===== src/rtl/fetch_sequencer_pkg.sv =====
// Definitions shared by the fetch sequencer and the control decoder.
package fetch_sequencer_pkg;

    typedef enum logic [1:0] {
        SEQ_IDLE = 2'b00,
        SEQ_RUN  = 2'b01,
        SEQ_DONE = 2'b10
    } seq_state_t;

    // Decode modes; the decoder's NextState selects among these.
    localparam logic [1:0] MODE_REG = 2'b00;
    localparam logic [1:0] MODE_TGT = 2'b01;
    localparam logic [1:0] MODE_IMM = 2'b10;
    localparam logic [1:0] MODE_NOP = 2'b11;

endpackage


===== src/rtl/fetch_sequencer_prog_counter.sv =====
// Program counter: clear has priority over load, load over increment.
// Incrementing from all-ones wraps to zero and sets the sticky overrun flag.
module prog_counter #(
    parameter int              PC_W     = 9,
    parameter logic [PC_W-1:0] START_PC = '0
) (
    input  logic            i_clk,
    input  logic            i_rst,
    input  logic            i_clear,
    input  logic            i_load,
    input  logic            i_inc,
    input  logic [PC_W-1:0] i_load_val,
    output logic [PC_W-1:0] o_pc,
    output logic            o_overrun
);

    logic [PC_W-1:0] r_pc;
    logic            r_overrun;

    always_ff @(posedge i_clk or posedge i_rst) begin
        if (i_rst) begin
            r_pc      <= START_PC;
            r_overrun <= 1'b0;
        end else if (i_clear) begin
            r_pc      <= START_PC;
            r_overrun <= 1'b0;
        end else if (i_load) begin
            r_pc <= i_load_val;
        end else if (i_inc) begin
            r_pc <= r_pc + PC_W'(1);
            if (&r_pc) begin
                r_overrun <= 1'b1;
            end
        end
    end

    assign o_pc      = r_pc;
    assign o_overrun = r_overrun;

endmodule


===== src/rtl/fetch_sequencer.sv =====
// Sequential fetch state feeding the control decoder: PC, decode mode, previous
// word, compare flags, and the Start/Done program handshake.
module fetch_sequencer
    import fetch_sequencer_pkg::*;
#(
    parameter int              PC_W     = 9,
    parameter int              CYC_W    = 16,
    parameter logic [PC_W-1:0] START_PC = '0
) (
    input  logic             Clk,
    input  logic             Reset,
    input  logic             Start,
    input  logic [8:0]       InstrIn,
    output logic [PC_W-1:0]  ProgCtr,
    output logic [8:0]       Instruction,
    output logic [8:0]       PrevInstruction,
    output logic [1:0]       CurrState,
    output logic [2:0]       CMPBits,
    input  logic             BranchEn,
    input  logic [8:0]       BranchTarget,
    input  logic [1:0]       NextState,
    input  logic [8:0]       PrevInstructionOut,
    input  logic             CMPLoadEn,
    input  logic [2:0]       CMPBitsIn,
    input  logic             DecAck,
    output logic             Done,
    output logic [CYC_W-1:0] CycleCount,
    output logic             Overrun
);

    seq_state_t       r_state;
    logic [1:0]       r_curr_state;
    logic [8:0]       r_prev_instr;
    logic [2:0]       r_cmp_bits;
    logic             r_done;
    logic [CYC_W-1:0] r_cycle_count;

    logic             w_run;
    logic             w_advance;
    logic [PC_W-1:0]  w_branch_pc;

    assign w_run       = (r_state == SEQ_RUN);
    // DecAck and Start both override normal advancement, including a pending branch.
    assign w_advance   = w_run && !Start && !DecAck;
    assign w_branch_pc = PC_W'(BranchTarget);

    prog_counter #(
        .PC_W     (PC_W),
        .START_PC (START_PC)
    ) u_prog_counter (
        .i_clk      (Clk),
        .i_rst      (Reset),
        .i_clear    (Start),
        .i_load     (w_advance && BranchEn),
        .i_inc      (w_advance && !BranchEn),
        .i_load_val (w_branch_pc),
        .o_pc       (ProgCtr),
        .o_overrun  (Overrun)
    );

    always_ff @(posedge Clk or posedge Reset) begin
        if (Reset) begin
            r_state <= SEQ_IDLE;
        end else begin
            case (r_state)
                SEQ_IDLE: if (!Start) r_state <= SEQ_RUN;
                SEQ_RUN: begin
                    if (Start)       r_state <= SEQ_IDLE;
                    else if (DecAck) r_state <= SEQ_DONE;
                end
                SEQ_DONE: if (Start) r_state <= SEQ_IDLE;
                default:  r_state <= SEQ_IDLE;
            endcase
        end
    end

    always_ff @(posedge Clk or posedge Reset) begin
        if (Reset) begin
            r_curr_state  <= MODE_REG;
            r_prev_instr  <= 9'b0;
            r_cmp_bits    <= 3'b0;
            r_done        <= 1'b0;
            r_cycle_count <= '0;
        end else if (Start) begin
            r_curr_state  <= MODE_REG;
            r_prev_instr  <= 9'b0;
            r_cmp_bits    <= 3'b0;
            r_done        <= 1'b0;
            r_cycle_count <= '0;
        end else if (w_run && DecAck) begin
            r_done <= 1'b1;
        end else if (w_advance) begin
            r_curr_state <= NextState;
            r_prev_instr <= PrevInstructionOut;
            if (CMPLoadEn) begin
                r_cmp_bits <= CMPBitsIn;
            end
            if (~&r_cycle_count) begin
                r_cycle_count <= r_cycle_count + CYC_W'(1);
            end
        end
    end

    // Outside RUN the decoder sees a NOP so it cannot cause side effects.
    assign Instruction     = w_run ? InstrIn : 9'b0;
    assign CurrState       = r_curr_state;
    assign PrevInstruction = r_prev_instr;
    assign CMPBits         = r_cmp_bits;
    assign Done            = r_done;
    assign CycleCount      = r_cycle_count;

endmodule


===== config.mk =====
export PLATFORM = asap7
export DESIGN_NAME = fetch_sequencer
export DESIGN_NICKNAME = d
export VERILOG_FILES = /design/src/rtl/fetch_sequencer_pkg.sv /design/src/rtl/fetch_sequencer_prog_counter.sv /design/src/rtl/fetch_sequencer.sv
export SDC_FILE = /design/constraint.sdc
export NUM_CORES = 1
export LEC_CHECK = 0
export ABC_AREA = 1
export BUFFER_PORTS_ARGS = -buffer_cell BUFx4_ASAP7_75t_R
export CORE_MARGIN = 2
export CORE_UTILIZATION = 40
export CORNER = BC
export CTS_BUF_LIST = BUFx8_ASAP7_75t_R BUFx16f_ASAP7_75t_R
export DETAILED_ROUTE_END_ITERATION = 8
export GPL_TIMING_DRIVEN = 0
export PLACE_DENSITY = 0.66
export SLEW_MARGIN = 25
export SYNTH_ARGS = -nofsm -noshare
export SYNTH_HDL_FRONTEND = slang
export SYNTH_HIERARCHICAL = 1
export SYNTH_MINIMUM_KEEP_SIZE = 0
export SYNTH_SLANG_ARGS = --single-unit

===== constraint.sdc =====
# times in ps, capacitances in fF
create_clock -name Clk -period 228 [get_ports Clk]
set_input_delay 11.4 -clock Clk [delete_from_list [all_inputs] [get_ports Clk]]
set_output_delay 11.4 -clock Clk [all_outputs]
set_load 10 [all_outputs]

-- Yosys cells after proc, flatten, opt, wreduce, memory -nomap -nowiden
Index checks and enable logic that the tools add are counted.
- output and inout port bits: 50
- bits in registers: 43
- input bits: 38
- logic and storage cells: 69
- add/subtract/negate cells: 2
- equality and inequality tests: 8
- reductions and logical operators: 22
- multiplexer cells: 29
- operators with widths (operator ; count):
    $mux W16 ; 4
    $mux W9 ; 7
    $add A16 B1 Y16 const B ; 1
    $reduce_and A16 Y1 ; 1
    $mux W2 ; 7
    $mux W3 ; 4
    $reduce_and A3 Y1 ; 4
    $ne A2 B2 Y1 const B ; 5
    $reduce_bool A2 Y1 ; 5
    $add A9 B1 Y9 const B ; 1
    $reduce_and A9 Y1 ; 1
    $mux W1 ; 6
    $pmux W2 S3 ; 1
    $logic_and A1 B1 Y1 ; 5
    $logic_not A1 Y1 ; 3
    $ne A3 B3 Y1 const B ; 1
    $reduce_bool A3 Y1 ; 1
    $eq A2 B1 Y1 const B ; 1
    $eq A2 B2 Y1 const B ; 1
    $logic_not A2 Y1 ; 1
    $reduce_and A2 Y1 ; 1

-- Depth between registers and ports, before layout
Gate-level depths: netlist of the first run.
- depth in word-level cells: 7
- depth in mapped cells: 10
- gate-level depth less buffers: 10

-- Modules after synthesis
The synthesis of the first run kept the hierarchy.
- by module, submodules not included (module ; cells each ; area each (µm²) ; sequential area each (µm²) ; times used):
    fetch_sequencer ; 244 ; 31.143 ; 12.510 ; 1
    prog_counter ; 99 ; 11.868 ; 3.791 ; 1

-- Worst setup path after synthesis of the first run
No wires, ideal clock.
- path type: register -> register
- start: register r_state[1]
- end: register u_prog_counter.r_pc[1], in the netlist u_prog_counter/o_pc[1]
- arrival: 195.4 ps
- period minus slack after synthesis: 210.2 ps
- path slack: 17.8 ps
- setup time: 14.8 ps
- buffers on the path: 2
- stages on the path, launching flop included: 11
- data required time: 213.2 ps
- path through: DFFASRHQNx1 -> INVx1 -> NOR2x1 -> AND3x1 -> BUFx2 -> AND2x2 -> INVx2 -> BUFx3 -> OA21x2 -> AO21x1 -> OA21x2
- word-level cells in the longest chain between the ends: 6
- elaborated cells between the ends (all ways): 8
- classes of those cells: 1 x eq/ne; 2 x mux; 5 x reduce/logical
- RTL lines (element ; line ; RTL):
    start, declared ; fetch_sequencer.sv:31 ; seq_state_t r_state;
    start signal, assigned ; fetch_sequencer.sv:63 ; r_state <= SEQ_IDLE;
    start signal, assigned ; fetch_sequencer.sv:66 ; SEQ_IDLE: if (!Start) r_state <= SEQ_RUN;
    start signal, assigned ; fetch_sequencer.sv:68 ; if (Start) r_state <= SEQ_IDLE;
    $eq A2 B1 Y1 (*) ; fetch_sequencer.sv:42 ; assign w_run = (r_state == SEQ_RUN);
    $logic_and A1 B1 Y1 (*) (2 in a row) ; fetch_sequencer.sv:44 ; assign w_advance = w_run && !Start && !DecAck;
    $logic_and A1 B1 Y1 ; fetch_sequencer.sv:54 ; .i_load (w_advance && BranchEn),
    $mux W9 ; fetch_sequencer_prog_counter.sv:27 ; end else if (i_load) begin
    $mux W9 ; fetch_sequencer_prog_counter.sv:24 ; end else if (i_clear) begin
    end signal, assigned ; fetch_sequencer_prog_counter.sv:28 ; r_pc <= i_load_val;
    end signal, assigned ; fetch_sequencer_prog_counter.sv:30 ; r_pc <= r_pc + PC_W'(1);
    end, declared ; fetch_sequencer_prog_counter.sv:17 ; logic [PC_W-1:0] r_pc;
Every way passes the cells marked *; elsewhere a longest branch is shown, timed or not.
A chain may end at the register's enable or synchronous reset.

-- Worst setup path in the final report of the first run
Same ends and word-level chain as after synthesis.

==> metrics, run 1 <==
status=complete, no violations; HPWL Detailed=797 um; Worst Hold Class=input pin to flip-flop; Max Clock Freq=4500 MHz; # fillers=596; initial DRC count=28; DR vias=approximately 3.4k; drt first pass iters=3; Worst-Skew Late Latency=roughly 37 ps; core box area=~100 um2; Lkg Pwr=around 33 nW; maximum vdd ir drop=roughly 0.0042 V; Clock Sinks=43; most used routing layer=M2; I/O Buffers=between 80 and 90; area delta synth->final=39.9%; post-synth cell types=27; required time worst endpoint=approximately 250 ps; total grt overflow=0; fin crit share=97.4%; minimum clock period=roughly 220 ps; hold slack=around 3.2 ps; Crit Path Category=flip-flop to flip-flop; area leader, netlist=DFFASRHQNx1; final setup violating endpoints=0; CTS tree=done; Data arrival, critical path=between 200 and 250 ps; Routed Antenna Nets=0; M4 routed WL=77 um; ys flop type=DFFASRHQNx1; count of final max-slew check failures=0; max-cap check violation count=0; GRT Util Overall=roughly 6.0%; Seq cells post-synth=43; asr flop ratio synth=100%; Setup crit start kind=flip-flop; Num CTS Buffers=5; first-pass GRT wire length=1610 um; FP Rows=37; YS warnings=33; I/O pin count=88; worst rel slew slack=79.2%; Clock Path Buffers=2; die area=between 200 and 250 um2; Slew @ Worst Pin=approximately 66 ps; layout cell share with drive strength beyond 1=between 30% and 40%; detailed-route wire length per cell=1.74 um; DRC viols=0; GRT M3 Usage=11.1%; RSZ-0062 raised after global routing=true; Worst Setup End Kind=flip-flop; Clock Skew=2.13 ps; M2 Wirelength=approximately 430 um; Routability Congestion=approximately 0.53; Final nets=551; top cell type's share of synthesized area=between 30% and 40%; Die Wd=~14 um; Synth Cell Area=about 43 um2; Worst Path Max Fanout=10; starting density of the core=41.7%; pin count of the biggest net entering global routing=34; Avg Cell Area, Syn=0.125 um2; diode count=0; Syn Inst Count=roughly 340; endpoints failing hold=0; M4 Use GR=2.45%; top post-synthesis cells by area=DFFASRHQNx1, NAND2x1, NOR2x1, OAI21x1, INVx1; M2 layer usage reported by global route=around 14%; Detail Route M3 WL=466 um; via density per instance=between 5 and 6; clock root buffer=BUFx8; Total Negative Setup Slacks=0 ps; clk slew on worst S/H paths=~13 ps; vias in the first global route=3,116; Routed WL=1020 um; CTS H-tree depth=2; pwr dens=about 11,000 nW/um2; Die Y=between 10 and 15 um; Seq/Total Area, Yosys=a little under two fifths
## registers in the layout, summed over array words and instances, names as in the netlist
name / cells
CycleCount: 16
PrevInstruction: 9
u_prog_counter/o_pc: 9
CMPBits: 3
CurrState: 2
r_state: 2
Done: 1
u_prog_counter/o_overrun: 1
## metrics by stage
step	total power, mW	instances	cell area [um2]	util [%]	worst slack (ps)
floorplan	0.367	384	44.8	-	17.8
global placement	0.434	545	55.8	54.2	-20.3
detailed placement	0.435	545	55.8	54.2	-19.4
CTS	0.668	577	58.8	57.1	0.861
global route	0.706	588	60.2	58.4	-3.21
finish	0.682	588	60.2	58.4	6.02
## layout make-up
class	instances	area, um2	share of cell area (%)
Buffer	9	0.889	1.48
Clock buffer	6	1.05	1.74
Clock inverter	2	0.131	0.218
Inverter	67	3.11	5.16
Multi-Input combinational cell	222	22.8	38.0
Sequential cell	43	16.3	27.1
Tap cell	74	2.16	3.59
Tie cell	43	1.88	3.13
Timing Repair Buffer	122	11.8	19.6
## final timing paths
path                                                from                        to  slack, ps  depth (start not counted)
min in group asynchronous                          Reset                r_state[0]          7                          4
max in group asynchronous                          Reset        PrevInstruction[6]        178                          5
worst max-delay path                          r_state[1]    u_prog_counter/o_pc[1]          6                         10
worst min register to register  u_prog_counter/o_overrun  u_prog_counter/o_overrun         41                          1
worst min-delay path               PrevInstructionOut[2]        PrevInstruction[2]          3                          3
worst max register to register                r_state[1]    u_prog_counter/o_pc[1]          6                         10
## repair_timing
item,4_1_cts,5_1_grt
hold buffers,24,1
pin swaps,0,1
endpoints found under the hold margin,32,2
setup buffers,0,8
setup endpoints to repair,3,19
gates cloned,0,0
resized for setup,2,5
## layout by cell type (no fill, tap or decap), types with 3 or more instances in the layout
| master | count |
|---|---|
| OA21x2 | 13 |
| OAI21x1 | 27 |
| BUFx8 | 6 |
| NOR2x1 | 38 |
| AND2x2 | 8 |
| DFFASRHQNx1 | 43 |
| BUFx4 | 87 |
| AO21x1 | 7 |
| AND3x1 | 12 |
| NAND3x1 | 6 |
| BUFx4f | 3 |
| BUFx2 | 28 |
| AOI21x1 | 13 |
| NAND2x1 | 69 |
| AO22x1 | 12 |
| BUFx3 | 10 |
| INVx1 | 56 |
| NAND2x2 | 5 |
| INVx2 | 11 |
| NOR2x2 | 4 |
| TIEHIx1 | 43 |
## power by group
part           leakage (nW)  total (mW)  internal, mW  switching (mW)
Sequential             4.36       0.204         0.189          0.0149
Combinational          27.4       0.254         0.106           0.149
Clock                 0.995       0.224         0.123           0.101
## metal layers
metal	vias up	share of wire (%)
M5	0	4.5
M4	47	7.5
M7	-	0
M2	1826	42
M1	1356	-
M6	0	0
M3	146	46
## cell usage after synthesis, types with 5 or more instances
cell and n:
NOR2x1 38, AO21x1 7, AOI21x1 13, NAND3x1 6, AND2x2 8, AND3x1 13, OAI21x1 27, AO22x1 12
NAND2x2 5, OA21x2 13, NAND2x1 69, INVx1 57, INVx2 10, DFFASRHQNx1 43
## worst max-delay path, cell delays in order (launching register included)
cell and delay (ps):
DFFASRHQNx1 42, INVx1 12, NOR2x1 15, AND3x4 24, BUFx3 18, AND2x2 19, INVx2 8, AND3x1 19
BUFx4f 20, AO21x1 14, OA21x2 15
## cells by family (layout without fill, tap and decap cells)
family / count (synthesis) / count (layout) / synth area share [%]
simple gates: 146 / 146 / 32.2
xor+xnor: 2 / 2 / 0.780
flops: 43 / 43 / 37.9
compound gates: 74 / 74 / 19.8
buf+inv: 76 / 206 / 9.05
other cells: 2 / 43 / 0.203
(Power assumes the default switching activity.)
==> run 2, diff against run 1 <==
Settings changed: PLACE_DENSITY 0.66 to 0.67, SYNTH_HIERARCHICAL 1 to unset, SYNTH_MINIMUM_KEEP_SIZE 0 to unset.
==> run 2 against run 1 <==
  * Critical path depth is 1 lower
  * Core utilization is 0.058 points lower
  * Die area is 8.5% lower
  * First-iteration DRC count is 54% higher
  * Global-route usage is 0.11 points lower
  * Via count is 14% lower
  * Wire length is 12% lower
  * Sequential power is 11% lower
  * Cell count is 13% lower
  * Total power is 18% lower
==> metrics, run 2 <==
status=complete, no violations (unchanged); total grt overflow=0 (unchanged); drt first pass iters=4 (was 3); pin count of the biggest net entering global routing=44 (was 34); detailed-route wire length per cell=1.76 um (was 1.74 um); YS warnings=1 (was 33); commonest non-fill, non-tap cells in the layout=BUFx4, INVx1, DFFASRHQNx1, TIEHIx1, BUFx2 (was BUFx4, NAND2x1, INVx1); clock root buffer=BUFx8 (unchanged); Routability Congestion=0.555 (was 0.534); dominant cell by count in the synthesized netlist=INVx1 (was NAND2x1); fin crit share=93.4% (was 97.4%); maximum vdd ir drop=0.00376 V (was 0.00425 V); Syn Inst Count=282 (was 343); worst hold path endpoint=CMPBits[2] (was PrevInstruction[2]); hold slack=1.26 ps (was 3.17 ps); FP Rows=35 (was 37); ys flop type=DFFASRHQNx1 (unchanged); vias in the first global route=2,866 (was 3,116); M2 Wirelength=340 um (was 431 um); layout cell share with drive strength beyond 1=37.3% (was 36.0%); Total Negative Setup Slacks=0 ps (unchanged); Worst Path Max Fanout=10 (unchanged); Avg Cell Area, Syn=0.135 um2 (was 0.125 um2); top cell type's share of synthesized area=42.9% (was 37.9%); R2R Path End=CycleCount[10] (was u_prog_counter/o_pc[1]); via density per instance=5.69 (was 5.74); initial DRC count=43 (was 28); die area=189 um2 (was 206 um2); Die Y=13.7 um (was 14.4 um); top post-synthesis cells by area=DFFASRHQNx1, OAI21x1, INVx1, NAND2x1, NOR2x1 (was DFFASRHQNx1, NAND2x1, NOR2x1, OAI21x1, INVx1); Top Metal Used=M5 (unchanged); Data arrival, critical path=237 ps (was 246 ps); area leader, netlist=DFFASRHQNx1 (unchanged); I/O pin count=88 (unchanged); HPWL Detailed=711 um (was 797 um); Seq/Total Area, Yosys=42.9% (was 37.9%); Largest register FFs=16 (unchanged); max-cap check violation count=0 (unchanged); Routed WL=898 um (was 1020 um); R2R depth=9 (was 10); CTS H-tree depth=2 (unchanged); core box area=91.3 um2 (was 103 um2); Post-CTS Resized=0 (was 2); Routed Antenna Nets=0 (unchanged); GRT Util Overall=5.87% (was 5.99%); starting density of the core=41.6% (was 41.7%); Cell Area, Placed=50.6 um2 (was 55.8 um2); first-pass GRT wire length=1470 um (was 1610 um); final setup violating endpoints=0 (unchanged); flop-to-flop setup slack=15 ps (was 6 ps); CTS tree=done (unchanged); Worst-Skew Late Latency=37 ps (about the same); Num CTS Buffers=5 (unchanged); Clock Sinks=43 (unchanged); pre-CTS WS=17.5 ps (was -19.4 ps); Final nets=477 (was 551); Hold Startpoint=CMPBitsIn[2] (was PrevInstructionOut[2]); Worst Hold Class=input pin to flip-flop (unchanged); clk slew on worst S/H paths=13 ps (about the same); Hold Path Depth=3 (unchanged); RSZ-0062 raised after global routing=false (was true); commonest non-fill, non-tap cell in the layout=BUFx4 (unchanged); Clock Skew=2.54 ps (was 2.13 ps); DRC viols=0 (unchanged); Setup crit start kind=flip-flop (unchanged); area delta synth->final=40.4% (was 39.9%); Die Wd=13.7 um (was 14.4 um); diode count=0 (unchanged); Synth Cell Area=38.0 um2 (was 43.0 um2); Lkg Pwr=28.5 nW (was 32.8 nW); worst rel slew slack=55.2% (was 79.2%); minimum clock period=213 ps (was 222 ps); FF-to-FF Start=CycleCount[0] (was r_state[1]); count of final max-slew check failures=0 (unchanged); DR vias=2,904 (was 3,375); Crit Path Category=flip-flop to flip-flop (unchanged); top cells by count, synth=INVx1, DFFASRHQNx1, NAND2x1, NOR2x1, OAI21x1 (was NAND2x1, INVx1, DFFASRHQNx1, NOR2x1, OAI21x1); Max Clock Freq=4690 MHz (was 4500 MHz); Seq cells post-synth=43 (unchanged); asr flop ratio synth=100% (unchanged); pwr dens=10,400 nW/um2 (was 11,300 nW/um2); Clock Path Buffers=2 (unchanged); M4 routed WL=90 um (was 77 um); endpoints failing hold=0 (unchanged); Detail Route M3 WL=405 um (was 466 um); Slew @ Worst Pin=143 ps (was 66.5 ps); Worst Setup End Kind=flip-flop (unchanged); post-synth cell types=25 (was 27); I/O Buffers=86 (was 87); worst setup margin=14.9 ps (was 6.02 ps); final instance area=53.3 um2 (was 60.2 um2); post-layout util=58.3% (was 58.4%); required time worst endpoint=252 ps (about the same)
[run 2: worst max path at each step]
stage	from	endpoint
5_1_grt	CycleCount[0]	CycleCount[6]
4_1_cts	CycleCount[0]	CycleCount[10]
2_1_floorplan	CycleCount[14]	CycleCount[4]
3_3_place_gp	CycleCount[0]	CycleCount[4]
3_5_place_dp	CycleCount[0]	CycleCount[5]
6_report	CycleCount[0]	CycleCount[10]
[run 2: area by class of cell]
| class | count | area [um2] |
|---|---|---|
| buffer | 10 | 0.948 |
| clock buffer | 5 | 0.875 |
| clock inverter | 3 | 0.175 |
| fill | 521 | 38.1 |
| inverter | 59 | 2.68 |
| multi-input combinational | 169 | 18.0 |
| sequential | 43 | 16.3 |
| tap | 70 | 2.04 |
| tie | 43 | 1.88 |
| timing repair buffer | 108 | 10.4 |
[run 2: where the power goes]
| part | switching, mW | total, mW | internal [mW] |
|---|---|---|---|
| sequential | 0.00560 | 0.182 | 0.177 |
| clock | 0.0989 | 0.203 | 0.104 |
| combinational | 0.103 | 0.172 | 0.0685 |
| total | 0.208 | 0.557 | 0.349 |
[run 2: logic make-up (layout without fill, tap and decap cells)]
| kind of cell | Yosys count | count (layout) | synth area share (%) |
|---|---|---|---|
| AO/OA/AOI/OAI | 63 | 63 | 19.4 |
| XOR/XNOR | 12 | 12 | 5.07 |
| buffers and inverters | 69 | 185 | 9.52 |
| flip-flops | 43 | 43 | 42.9 |
| other | 1 | 43 | 0.115 |
| AND/OR/NAND/NOR | 94 | 94 | 23.0 |
[run 2: per-layer routing]
layer  vias to the layer above  track usage (%)
M2                        1542             12.4
M6                           0                0
M3                         151             10.8
M5                           0             2.76
M7                           -                0
M4                          56             2.95
M1                        1155                -
[run 2: repair_timing]
action,CTS,global route
hold endpoints to repair,23,0
hold buffers,22,0
setup buffers,0,0
[run 2: worst max-delay path, stage by stage, from the launching register on]
cell         delay (ps)
DFFASRHQNx1          54
NOR2x2               21
NAND2x2              20
NOR2x2               16
NAND2x2              14
NOR2x2               12
AOI21x1              17
INVx3                11
BUFx6f               19
OAI21x1              10
[run 2: metrics by stage]
step	power, mW	std cells
6_report	0.557	510
5_1_grt	0.577	510
4_1_cts	0.562	510
3_5_place_dp	0.350	480
3_3_place_gp	0.350	480
2_1_floorplan	0.296	324
==> run 3, diff against run 2 <==
--- a/config.mk
+++ b/config.mk
@@ -7,5 +7,5 @@
 export LEC_CHECK = 0
 export ABC_AREA = 1
-export BUFFER_PORTS_ARGS = -buffer_cell BUFx4_ASAP7_75t_R
+export BUFFER_PORTS_ARGS = -buffer_cell BUFx2_ASAP7_75t_R
 export CORE_MARGIN = 2
 export CORE_UTILIZATION = 40
@@ -13,5 +13,4 @@
 export CTS_BUF_LIST = BUFx8_ASAP7_75t_R BUFx16f_ASAP7_75t_R
 export DETAILED_ROUTE_END_ITERATION = 8
-export GPL_TIMING_DRIVEN = 0
 export PLACE_DENSITY = 0.67
 export SLEW_MARGIN = 25
==> constraint.sdc (replaced) <==
# times in ps, capacitances in fF
create_clock -name Clk -period 228 [get_ports Clk]
set_input_delay 45.6 -clock Clk [delete_from_list [all_inputs] [get_ports Clk]]
set_output_delay 45.6 -clock Clk [all_outputs]
set_load 10 [all_outputs]
==> run 3 against run 2 <==
  * Cell count is 4.9% lower
  * Wire length is 1.6% lower
  * Highest routed layer unchanged
  * Largest power group unchanged
  * Core utilization is 4.8 points lower
  * Via count is 2.3% lower
  * Non-clock buffer count is 25 lower
  * Sequential power hardly changed
  * Critical endpoint is now CycleCount[11]
  * Clock skew hardly changed
  * Clock power hardly changed
==> metrics, run 3 (synthesis results as in run 2) <==
layout cell share with drive strength beyond 1=33.3% (was 37.3%); Worst-Skew Late Latency=37 ps (about the same); Worst Path Max Fanout=12 (was 10); fin crit share=92.5% (was 93.4%); Final nets=452 (was 477); count of final max-slew check failures=0 (unchanged); detailed-route wire length per cell=1.82 um (was 1.76 um); diode count=0 (unchanged); Detail Route M3 WL=393 um (was 405 um); required time worst endpoint=251 ps (was 252 ps); Routability Congestion=0.556 (was 0.555); most used routing layer=M2 (unchanged); HPWL Detailed=710 um (was 711 um); area delta synth->final=28.7% (was 40.4%); Clock Path Buffers=2 (unchanged); worst rel slew slack=71.1% (was 55.2%); I/O Buffers=87 (was 86); starting density of the core=41.6% (unchanged); first-pass GRT wire length=1430 um (was 1470 um); initial DRC count=48 (was 43); final setup violating endpoints=0 (unchanged); Total Negative Setup Slacks=0 ps (unchanged); status=complete, no violations (unchanged); Routed Antenna Nets=0 (unchanged); via density per instance=5.85 (was 5.69); clock root buffer=BUFx8 (unchanged); flop-to-flop setup slack=17 ps (was 15 ps); hold slack=18.8 ps (was 1.26 ps); endpoints failing hold=0 (unchanged); total grt overflow=0 (unchanged); Die Wd=13.7 um (unchanged); M4 Use GR=3.11% (was 2.95%); Post-CTS Hold Fix Bufs=0 (was 22); CTS H-tree depth=2 (unchanged); pwr dens=10,800 nW/um2 (was 10,400 nW/um2); RSZ-0062 raised after global routing=false (unchanged); GRT Util Overall=5.76% (was 5.87%); Data arrival, critical path=234 ps (was 237 ps); final instance area=48.9 um2 (was 53.3 um2); DRC viols=0 (unchanged); clk slew on worst S/H paths=13 ps (about the same); Worst Hold Class=input pin to flip-flop (unchanged); minimum clock period=211 ps (was 213 ps); maximum vdd ir drop=0.00353 V (was 0.00376 V); GRT M3 Usage=10.2% (was 10.8%); Largest register FFs=16 (unchanged); Routed WL=884 um (was 898 um); Max Clock Freq=4740 MHz (was 4690 MHz); CTS tree=done (unchanged); die area=189 um2 (unchanged); FP Rows=35 (unchanged); Num CTS Buffers=5 (unchanged); Setup crit start kind=flip-flop (unchanged); post-layout util=53.5% (was 58.3%); Die Y=13.7 um (unchanged); Post-CTS Resized=0 (unchanged); Worst Setup End Kind=flip-flop (unchanged); pin count of the biggest net entering global routing=31 (was 44); Post-CTS Setup Repair Bufs=0 (unchanged); commonest non-fill, non-tap cell in the layout=BUFx2 (was BUFx4); drt first pass iters=4 (unchanged); Clock Skew=2.54 ps (about the same); Clock Sinks=43 (unchanged); M2 Wirelength=346 um (was 340 um); M4 routed WL=88 um (was 90 um); Crit Path Category=flip-flop to flip-flop (unchanged); Slew @ Worst Pin=92.3 ps (was 143 ps); I/O pin count=88 (unchanged); max-cap check violation count=0 (unchanged); core box area=91.3 um2 (unchanged); vias in the first global route=2,737 (was 2,866); commonest non-fill, non-tap cells in the layout=BUFx2, INVx1, DFFASRHQNx1, TIEHIx1, NAND2x1 (was BUFx4, INVx1, DFFASRHQNx1, TIEHIx1, BUFx2); Cell Area, Placed=47.8 um2 (was 50.6 um2); M2 layer usage reported by global route=12.6% (was 12.4%); Lkg Pwr=24.3 nW (was 28.5 nW); DR vias=2,837 (was 2,904)
-- run 3: cell types whose count changed in the layout (fill, tap and decap cells not counted) --
| cell | delta |
|---|---|
| BUFx4 | -86 |
| BUFx2 | +58 |
| BUFx3 | +5 |
| BUFx6f | -2 |
| INVx1 | +1 |
| INVx2 | -1 |
-- run 3: worst paths after layout --
kind                            startpoint                endpoint  cells past startpoint
hold reg to reg             CycleCount[14]          CycleCount[14]                      1
min in group asynchronous            Reset              CMPBits[2]                      2
setup reg to reg             CycleCount[0]          CycleCount[11]                      8
hold / removal             BranchTarget[6]  u_prog_counter.o_pc[6]                      3
setup / recovery             CycleCount[0]          CycleCount[11]                      8
max in group asynchronous            Reset          CycleCount[11]                      3
-- run 3: worst max-delay path: stages, from the launching register on --
cell	delay (ps)
DFFASRHQNx1	55
NOR2x2	22
NAND2x2	21
NOR2x2	16
NAND2x2	14
NOR2x2	12
AOI21x1	17
INVx3	20
OAI21x1	13
-- run 3: area by class of cell --
| type | instances | area (um2) |
|---|---|---|
| clock buffers | 5 | 0.875 |
| fillers | 543 | 42.5 |
| multi-input cells | 169 | 18.0 |
| repair buffers | 93 | 6.93 |
| clock inverters | 3 | 0.175 |
| flip-flops and latches | 43 | 16.3 |
| tie cells | 43 | 1.88 |
| well taps | 70 | 2.04 |
| inverters | 59 | 2.67 |
-- run 3: where the power goes --
| part | leakage, nW | switching [mW] | internal, mW |
|---|---|---|---|
| Sequential | 4.35 | 0.00573 | 0.177 |
| Clock | 0.859 | 0.0985 | 0.104 |
| Combinational | 19.1 | 0.101 | 0.0449 |
-- run 3: per-stage QoR --
stage	power, mW	instances	setup slack [ps]
after global placement	0.331	477	21.9
after floorplan	0.296	324	14.8
after global routing	0.549	485	9.58
final	0.530	485	17.1
after detailed placement	0.332	477	19.5
after CTS	0.535	485	16.9
-- run 3: metal layers --
layer | up-vias | share of wire [%]
M5 | 0 | 6.2
M2 | 1534 | 39
M4 | 48 | 10
M3 | 150 | 44
M7 | - | 0
M1 | 1105 | -
M6 | 0 | 0
